==> config.mk <==
export PLATFORM = ihp-sg13g2
export DESIGN_NAME = toy_fetch_stage
export DESIGN_NICKNAME = d
export VERILOG_FILES = /design/src/rtl/toy_fetch_stage.sv
export SDC_FILE = /design/constraint.sdc
export NUM_CORES = 1
export LEC_CHECK = 0
export BUFFER_PORTS_ARGS = -buffer_cell sg13g2_buf_2
export CELL_PAD_IN_SITES_DETAIL_PLACEMENT = 0
export CELL_PAD_IN_SITES_GLOBAL_PLACEMENT = 1
export CORE_MARGIN = 22
export CORE_UTILIZATION = 38
export DETAILED_ROUTE_END_ITERATION = 10
export GPL_TIMING_DRIVEN = 0
export PLACE_DENSITY = 0.77
export SYNTH_ARGS = -nofsm -noshare
export SYNTH_HDL_FRONTEND = slang
export SYNTH_SLANG_ARGS = --single-unit
==> constraint.sdc <==
create_clock -name clk -period 1.2 [get_ports clk]
set_input_delay 0.24 -clock clk [delete_from_list [all_inputs] [get_ports clk]]
set_output_delay 0.24 -clock clk [all_outputs]
set_load 0.01 [all_outputs]
==> src/rtl/toy_fetch_stage.sv <==
// TOY instruction-fetch stage: drives the instruction-memory address, registers
// the returned word into IR and hands it to decode over a valid/ready handshake.
module toy_fetch_stage #(
    parameter logic [11:0] RESET_PC = 12'h000,
    parameter logic [3:0]  HALT_OP  = 4'h0
) (
    input  logic        clk,
    input  logic        reset,
    input  logic        start,
    output logic [11:0] imem_pc,
    input  logic [15:0] imem_inst,
    input  logic        redirect,
    input  logic [11:0] redirect_pc,
    output logic [15:0] ir,
    output logic [11:0] ir_pc,
    output logic        ir_valid,
    input  logic        id_ready,
    output logic        halted,
    output logic [15:0] fetch_count
);

    typedef enum logic [1:0] {
        S_IDLE,
        S_FETCH,
        S_HALT
    } state_t;

    state_t      state_q, state_d;
    logic [11:0] pc_q, pc_d;
    logic [15:0] ir_q, ir_d;
    logic [11:0] ir_pc_q, ir_pc_d;
    logic        ir_valid_q, ir_valid_d;
    logic [15:0] count_q, count_d;
    logic        load;

    always_comb begin
        state_d    = state_q;
        pc_d       = pc_q;
        ir_d       = ir_q;
        ir_pc_d    = ir_pc_q;
        ir_valid_d = ir_valid_q;
        count_d    = count_q;
        load       = (state_q == S_FETCH) && !redirect && (!ir_valid_q || id_ready);

        if (state_q == S_IDLE) begin
            if (start) begin
                state_d = S_FETCH;
            end
        end else if (redirect) begin
            // Flush from either FETCH or HALT; this also cancels a speculative halt.
            pc_d       = redirect_pc;
            ir_valid_d = 1'b0;
            state_d    = S_FETCH;
        end else if (load) begin
            ir_d       = imem_inst;
            ir_pc_d    = pc_q;
            ir_valid_d = 1'b1;
            if (count_q != 16'hFFFF) begin
                count_d = count_q + 16'd1;
            end
            if (imem_inst[15:12] == HALT_OP) begin
                state_d = S_HALT;
            end else begin
                pc_d = pc_q + 12'd1;
            end
        end else if (ir_valid_q && id_ready) begin
            ir_valid_d = 1'b0;
        end
    end

    always_ff @(posedge clk) begin
        if (reset) begin
            state_q    <= S_IDLE;
            pc_q       <= RESET_PC;
            ir_q       <= '0;
            ir_pc_q    <= '0;
            ir_valid_q <= 1'b0;
            count_q    <= '0;
        end else begin
            state_q    <= state_d;
            pc_q       <= pc_d;
            ir_q       <= ir_d;
            ir_pc_q    <= ir_pc_d;
            ir_valid_q <= ir_valid_d;
            count_q    <= count_d;
        end
    end

    assign imem_pc     = pc_q;
    assign ir          = ir_q;
    assign ir_pc       = ir_pc_q;
    assign ir_valid    = ir_valid_q;
    assign halted      = (state_q == S_HALT) && !ir_valid_q;
    assign fetch_count = count_q;

endmodule

==> impl_metrics.env, run 1 <==
export IMPL_ctsHtreeMaxLevel=4
export IMPL_timing_rr_start="state_q[1]"
export IMPL_vias=3189
export IMPL_grt_max_degree=17
export IMPL_clock_sinks=59
export IMPL_yosys_warnings=1
export IMPL_fp_dieArea_um2=28200
export IMPL_antenna_found_initial=0
export IMPL_die_h_um=168
export IMPL_postSynthCellCount=375
export IMPL_grt_pass1_vias=3438
export IMPL_synth_most_common_cell="nand2_1"
export IMPL_fin_crit_sh_pct=96.5
export IMPL_p_leak_nw=466
export IMPL_initial_utilization_pct=39.0
export IMPL_worstPathMaxFanout=8
export IMPL_required_ps=1410
export IMPL_synth_top_cell_by_area="dfrbpq_1"
export IMPL_viasPerCell=5.48
export IMPL_yosys_top_cells_count="nand2_1 (75), dfrbpq_1 (59), a21oi_1 (43)"
export IMPL_wl_um=14700
export IMPL_area_growth_pct=36.0
export IMPL_hold_path_class="input port to register"
export IMPL_rsz0062_at_grt="true"
export IMPL_drive_above_1_share_pct=26.8
export IMPL_grt_usage_pct=7.20
export IMPL_slew_headroom_pct=88.1
export IMPL_p_per_area_nw_per_um2=599
export IMPL_cts_tree="done"
export IMPL_worst_slew_pin_slew_ps=299
export IMPL_setup_tns_ps=0
export IMPL_synthDominantCellAreaShare_pct=49.5
export IMPL_root_buffer="buf_4"
export IMPL_critPathCaptureType="register"
export IMPL_clkTransAtPathRegs_ps=30
export IMPL_fin_skew_ps=3.43
export IMPL_synth_distinct_cells=28
export IMPL_drv_cap=0
export IMPL_ys_seq_elements=59
export IMPL_finalHoldViolations=0
export IMPL_core_area_um2=15000
export IMPL_vdd_drop_max_uv=23300
export IMPL_layout_nets=612
export IMPL_synthFlopType="dfrbpq_1"
export IMPL_drt_iter0_drc=125
export IMPL_worstHoldStart="imem_inst[0]"
export IMPL_fmax_mhz=864
export IMPL_dpl_hpwl_um=11300
export IMPL_portBuffers=89
export IMPL_dpl_worst_slack_ps=-559
export IMPL_syn_area_per_cell_um2=15.6
export IMPL_row_count=32
export IMPL_finalCriticalPeriod_ps=1160
export IMPL_tapCellCount=0
export IMPL_hold_buffers=0
export IMPL_fin_ws_ps=42.2
export IMPL_seq_area_frac_synth_pct=49.5
export IMPL_startpoint="state_q[1]"
export IMPL_start_kind="register"
export IMPL_drv_fanout=1
export IMPL_finalMaxSlewViolations=0
export IMPL_syn_cell_area_um2=5840
export IMPL_ioPinCount=91
export IMPL_routabilityCongestion=0.532
export IMPL_violations="max-fanout violations"
export IMPL_wl_per_cell_um=25.2
export IMPL_grt_remaining_overflow=0
export IMPL_numCtsBuffers=17
export IMPL_run_status="complete, but fails checks"
export IMPL_synth_area_leaders="dfrbpq_1 (49%), nand2_1 (9.3%), a21oi_1 (6.7%), a21o_1 (3.7%), a221oi_1 (3.2%)"
export IMPL_finalSetupViolCount=0
export IMPL_cp_data_arrival_time_ps=1370
export IMPL_utilization_pct=53.1
export IMPL_antenna_left=0
export IMPL_drc=0
export IMPL_die_w_um=168
export IMPL_grt_pass1_wl_um=22700
export IMPL_cts_path_max_buffers=2
export IMPL_n_antenna_cell=0
export IMPL_dr_pass1_iters=6
export IMPL_setup_worst_path_class="register to register"
export IMPL_insertion_delay_ps=330
[metrics by stage]
step	power [mW]	cells	hold WS [ps]	cell area, um^2
final	4.77	582	76.5	7950
after floorplan	2.99	433	303	6270
after global placement	3.13	522	285	7070
after CTS	4.78	575	68.6	7780
after global routing	4.93	582	53.7	7950
after detailed placement	3.16	547	288	7250
[where the power goes]
group	switching, mW	internal (mW)	total (mW)
sequential	0.0437	2.75	2.79
combinational	0.210	0.159	0.369
clock	0.590	1.02	1.60
[placed cells by master (no fill, tap or decap)]
master    synthesis  layout
nand4_1          16      16
nand2b_2          0       1
dfrbpq_2          0       6
nor3_1            8       4
nor4_2            1       4
and4_2            0       3
nor2_1           25      25
and2_2            0       1
buf_4             0      11
nor4_1            5       2
tiehi             1      59
mux2_1            8       8
buf_2             6     103
o21ai_1           7       7
nand3b_1          6       6
inv_1            13      17
a21oi_1          43      43
nand3_1          12      12
nor2_2            1       1
nor3_2            2       6
nand2b_1          2       1
a21o_1           17      17
nand2_1          75      75
dfrbpq_1         59      53
nor2b_2           1       3
and4_1            7       4
and2_1            3       2
inv_2             0       1
or4_1             1       1
nor2b_1          12      10
buf_1            25      45
or3_1             1       1
buf_8             0      16
a221oi_1         13      13
and3_1            5       5
[final cells by class]
type                            instances  area [um^2]
Buffer                                 27          216
Clock buffer                           17          392
Clock inverter                          5         27.2
Fill cell                             922         7030
Inverter                               13         72.6
Multi-Input combinational cell        271         2720
Sequential cell                        59         2900
Tie cell                               59          428
Timing Repair Buffer                  131         1190
[per-layer routing]
metal   up-vias  wire length, um  global-route usage (%)
Metal3       46             6890                    11.8
Metal1     1711                -                       -
Metal5        -                0                       0
Metal4        0              217                       0
Metal2     1432             7560                    17.6
[kinds of logic (layout without fill, tap and decap cells)]
group           after synthesis  count (layout)  synth area share (%)
compound gates               80              80                  14.7
mux                           8               8                  2.48
simple gates                183             183                  28.0
other cells                   1              59                 0.124
flops                        59              59                  49.5
buf+inv                      44             193                  5.25
[flip-flops by register name (all words and copies together), names as in the netlist]
| name | count |
|---|---|
| fetch_count | 16 |
| ir | 16 |
| imem_pc | 12 |
| ir_pc | 12 |
| state_q | 2 |
| ir_valid | 1 |
[critical path: stages (launching register included)]
cell,delay (ps)
dfrbpq_2,210
nand2b_1,100
or3_1,150
buf_2,100
buf_2,100
buf_4,100
a221oi_1,150
a21o_1,120
[timing repair]
| action | 4_1_cts | 5_1_grt |
|---|---|---|
| gates resized for setup | 15 | 28 |
| pin swaps | 2 | 7 |
| endpoints found under the setup margin | 37 | 49 |
| setup buffers | 8 | 9 |
[worst paths after layout]
path	endpoint	slack, ps	cells past startpoint
max	imem_pc[6]	40	7
min	ir[0]	80	3
max reg2reg	imem_pc[6]	40	7
min reg2reg	ir[0]	300	2
Note: power is estimated with default switching activity, not from simulation.
==> run 2, diff against run 1 <==
Settings changed: CORE_UTILIZATION 38 to 45, PLACE_DENSITY 0.77 to 0.86.
Clock period 1.2 ns to 1.4 ns, I/O delays scaled along.
==> impl_metrics.env, run 2 (synthesis gave the netlist of run 1 again) <==
export IMPL_vias=3149
export IMPL_fin_skew_ps=4.38
export IMPL_finalSetupViolCount=0
export IMPL_insertion_delay_ps=330
export IMPL_setup_worst_path_class="input port to register"
export IMPL_wl_per_cell_um=23.8
export IMPL_finalMaxSlewViolations=0
export IMPL_fmax_mhz=773
export IMPL_route_metal3_wl_um=6330
export IMPL_area_growth_pct=32.4
export IMPL_run_status="complete, but fails checks"
export IMPL_placed_area_um2=7250
export IMPL_p_total_mw=4.05
export IMPL_violations="max-fanout violations"
export IMPL_grt_usage_pct=7.57
export IMPL_vdd_drop_max_uv=6970
export IMPL_p_per_area_nw_per_um2=523
export IMPL_drive_above_1_share_pct=22.1
export IMPL_die_w_um=158
export IMPL_routed_top_layer="Metal5"
export IMPL_grt_remaining_overflow=0
export IMPL_fin_crit_sh_pct=92.4
export IMPL_cts_tree="done"
export IMPL_slew_headroom_pct=84.7
export IMPL_dp_cells=547
export IMPL_whs_ps=117
export IMPL_drt_iter0_drc=134
export IMPL_critPathCaptureType="register"
export IMPL_dr_pass1_iters=4
export IMPL_fin_area_um2=7740
export IMPL_ctsHtreeMaxLevel=4
export IMPL_drv_fanout=1
export IMPL_core_area_um2=12500
export IMPL_n_antenna_cell=0
export IMPL_dpl_hpwl_um=10800
export IMPL_worst_slew_pin_slew_ps=383
export IMPL_cp_data_arrival_time_ps=1480
export IMPL_finalHoldViolations=0
export IMPL_hold_path_class="input port to register"
export IMPL_row_count=29
export IMPL_numCtsBuffers=17
export IMPL_grt_max_degree=17
export IMPL_ioPinCount=91
export IMPL_start_kind="input port"
export IMPL_viasPerCell=5.49
export IMPL_initial_utilization_pct=46.9
export IMPL_layout_commonest_cell="buf_2"
export IMPL_antenna_found_initial=0
export IMPL_worstPathMaxFanout=8
export IMPL_antenna_left=0
export IMPL_finalCriticalPeriod_ps=1290
export IMPL_instances_no_fill=574
export IMPL_metal2_length_um=7100
export IMPL_tapCellCount=0
export IMPL_most_common_layout_cells="buf_2 (101), nand2_1 (75), tiehi (59), dfrbpq_1 (58), buf_1 (49)"
export IMPL_drv_cap=0
export IMPL_clkTransAtPathRegs_ps=30
export IMPL_layout_nets=604
export IMPL_routabilityCongestion=0.504
export IMPL_fp_dieArea_um2=25000
export IMPL_drc=0
export IMPL_grt_pass1_vias=3295
export IMPL_p_leak_nw=327
export IMPL_required_ps=1590
export IMPL_wl_metal4_um=225
export IMPL_root_buffer="buf_4"
export IMPL_rsz0062_at_grt="false"
export IMPL_cts_path_max_buffers=2
export IMPL_die_h_um=158
export IMPL_clock_sinks=59
export IMPL_setup_tns_ps=0
export IMPL_wl_um=13700
export IMPL_grt_pass1_wl_um=20900
export IMPL_hold_buffers=0
export IMPL_portBuffers=89
run 2: changes by cell type in the layout (fill, tap and decap cells not counted), moves of 2 or more:
cell	previous run	this run
buf_1	45	49
buf_4	11	1
dfrbpq_1	53	58
and4_2	3	0
nor2b_1	10	12
nor3_2	6	2
nor4_2	4	2
nor3_1	4	8
buf_2	103	101
nor2b_2	3	1
and4_1	4	7
nor4_1	2	4
dfrbpq_2	6	1
run 2: where the power goes:
| part | switching [mW] | internal [mW] | total, mW |
|---|---|---|---|
| Combinational | 0.174 | 0.124 | 0.298 |
| Sequential | 0.0367 | 2.35 | 2.39 |
| Clock | 0.494 | 0.870 | 1.36 |
| Total | 0.704 | 3.35 | 4.05 |
run 2: what timing repair did:
| action | in CTS | in global routing |
|---|---|---|
| setup buffers | 0 | 5 |
| pin swaps | 0 | 1 |
| endpoints found under the setup margin | 8 | 21 |
| cloned | 0 | 0 |
| gates resized for setup | 1 | 8 |
run 2: worst paths after layout:
check                           depth (start not counted)  slack (ps)               to     startpoint
worst max-delay path                                    8         110       imem_pc[0]  imem_inst[15]
worst min-delay path                                    3         120            ir[1]   imem_inst[1]
worst max register to register                          6         130  fetch_count[11]     state_q[0]
worst min register to register                          2         290            ir[5]          ir[5]
run 2: cell type report:
type / instances / area (um^2)
fill: 689 / 4730
sequential: 59 / 2890
multi-input combinational: 271 / 2660
timing repair buffer: 119 / 1040
tie: 59 / 428
clock buffer: 17 / 392
buffer: 31 / 236
inverter: 13 / 72.6
clock inverter: 5 / 27.2
run 2: routing by layer:
metal	global-route usage, %	up-vias
Metal2	18.2	1392
Metal3	12.7	58
Metal4	0	2
Metal1	-	1697
Metal5	0	-
run 2: per-stage QoR:
step / utilization [%] / worst slack, ps
after detailed placement: 58.2 / -353
after global placement: 56.7 / -34.3
after floorplan: - / 266
after global routing: 62.1 / 31.4
final: 62.1 / 106
after CTS: 61.5 / 27.5
run 2: worst max-delay path, cell delays in order:
cell	delay (ps)
buf_2	60
nor4_1	350
or3_1	160
buf_2	100
buf_2	90
buf_1	180
nand2_1	120
a221oi_1	150
==> run 3, diff against run 2 <==
Settings changed: ABC_CLOCK_PERIOD_IN_PS from default to 1400, BUFFER_PORTS_ARGS -buffer_cell sg13g2_buf_2 to -buffer_cell sg13g2_buf_1.
==> impl_metrics.env, run 3 (synthesis gave the netlist of run 1 again) <==
export IMPL_fmax_mhz=767
export IMPL_worstHoldStart="imem_inst[0]"
export IMPL_finalSetupViolCount=0
export IMPL_numCtsBuffers=17
export IMPL_required_ps=1610
export IMPL_routabilityCongestion=0.504
export IMPL_wl_um=13500
export IMPL_ioPinCount=91
export IMPL_finalMaxSlewViolations=0
export IMPL_drive_above_1_share_pct=6.67
export IMPL_clkTransAtPathRegs_ps=30
export IMPL_most_common_layout_cells="buf_1 (134), nand2_1 (75), dfrbpq_1 (59), tiehi (59), a21oi_1 (43)"
export IMPL_layout_commonest_cell="buf_1"
export IMPL_rr_worst_depth=8
export IMPL_fp_dieArea_um2=25000
export IMPL_antenna_left=0
export IMPL_whs_endpoint="ir[0]"
export IMPL_reg2reg_to="ir[10]"
export IMPL_dr_pass1_iters=5
export IMPL_dpl_hpwl_um=10800
export IMPL_area_growth_pct=29.3
export IMPL_violations="max-fanout violations"
export IMPL_antenna_found_initial=0
export IMPL_drt_iter0_drc=179
export IMPL_timing_rr_start="state_q[0]"
export IMPL_die_w_um=158
export IMPL_clock_sinks=59
export IMPL_portBuffers=89
export IMPL_hold_path_depth=3
export IMPL_grt_pass1_vias=3245
export IMPL_fin_crit_sh_pct=93.1
export IMPL_finalHoldViolations=0
export IMPL_insertion_delay_ps=330
export IMPL_hold_path_class="input port to register"
export IMPL_root_buffer="buf_4"
export IMPL_hold_buffers=0
export IMPL_start_kind="register"
export IMPL_worst_slew_pin_slew_ps=358
export IMPL_tapCellCount=0
export IMPL_grt_pass1_wl_um=20900
export IMPL_drv_cap=0
export IMPL_grt_max_degree=17
export IMPL_drv_fanout=1
export IMPL_cts_path_max_buffers=2
export IMPL_worstPathMaxFanout=8
export IMPL_finalCriticalPeriod_ps=1300
export IMPL_grt_usage_pct=7.53
export IMPL_layout_nets=600
export IMPL_run_status="complete, but fails checks"
export IMPL_n_antenna_cell=0
export IMPL_p_per_area_nw_per_um2=534
export IMPL_rsz0062_at_grt="true"
export IMPL_setup_worst_path_class="register to register"
export IMPL_dpl_worst_slack_ps=-394
export IMPL_reg2reg_slack_ps=100
export IMPL_row_count=29
export IMPL_core_area_um2=12500
export IMPL_drc=0
export IMPL_p_total_mw=4.04
export IMPL_grt_remaining_overflow=0
export IMPL_slew_headroom_pct=85.7
export IMPL_p_leak_nw=333
export IMPL_cp_data_arrival_time_ps=1510
export IMPL_cts_tree="done"
export IMPL_utilization_pct=60.6
export IMPL_fin_skew_ps=8.16
export IMPL_fin_ws_ps=96.1
export IMPL_die_h_um=158
export IMPL_critPathCaptureType="register"
export IMPL_vdd_drop_max_uv=5110
export IMPL_ctsHtreeMaxLevel=4
export IMPL_viasPerCell=5.49
export IMPL_wl_per_cell_um=23.7
export IMPL_vias=3128
export IMPL_initial_utilization_pct=46.9
==> run 3: cell count changes in the layout (fill, tap and decap cells not counted) <==
cell / before / now
buf_2: 101 / 12
buf_1: 49 / 134
dfrbpq_1: 58 / 59
dfrbpq_2: 1 / 0
nor4_1: 4 / 3
nor4_2: 2 / 3
==> run 3: routing by layer <==
layer / GRT usage [%] / part of all wire [%] / wire [um] / vias to the layer above
Metal3: 12.7 / 48 / 6470 / 40
Metal1: - / - / - / 1688
Metal4: 0 / 1.6 / 212 / 2
Metal5: 0 / 0.0074 / 1 / -
Metal2: 18.0 / 51 / 6830 / 1398
==> run 3: cell type report <==
| class | count | area (um^2) |
|---|---|---|
| multi-input combinational | 271 | 2670 |
| clock buffer | 17 | 392 |
| timing repair buffer | 115 | 846 |
| tie | 59 | 428 |
| buffer | 31 | 236 |
| inverter | 13 | 72.6 |
| fill | 710 | 4910 |
| sequential | 59 | 2890 |
| clock inverter | 5 | 27.2 |
==> run 3: what timing repair did <==
item | CTS | global route
setup buffers | 0 | 1
pin swaps | 0 | 1
setup endpoints to repair | 8 | 21
gates resized for setup | 2 | 7
==> run 3: worst max-delay path, cell delays in order, from the launching register on <==
cell,delay [ps]
dfrbpq_1,250
nor2b_2,180
nand3_1,100
buf_1,120
buf_2,130
buf_2,110
buf_1,140
nand2_1,60
a21oi_1,70
==> run 3: stage by stage <==
stage / std cells / area, um^2 / setup TNS, ps / hold slack, ps
after floorplan: 433 / 6270 / 0 / 303
after global placement: 522 / 6910 / -438 / 284
after detailed placement: 547 / 7090 / -7070 / 284
after CTS: 569 / 7520 / 0 / 102
after global routing: 570 / 7560 / -12.9 / 97.8
final: 570 / 7560 / 0 / 114
==> run 3: how the worst max path moves through the flow <==
stage	from	endpoint	slack [ps]	cells after the start
2_1_floorplan	state_q[0]	fetch_count[11]	270	5
3_3_place_gp	imem_inst[15]	imem_pc[5]	-30	7
3_5_place_dp	redirect	ir[10]	-390	11
4_1_cts	state_q[0]	fetch_count[8]	30	6
5_1_grt	fetch_count[7]	fetch_count[6]	-10	4
6_report	state_q[0]	ir[10]	100	8
==> run 3: power by group <==
group          total, mW  switching (mW)  internal, mW
clock network       1.37           0.500         0.870
logic              0.278           0.173         0.105
registers           2.39          0.0356          2.35
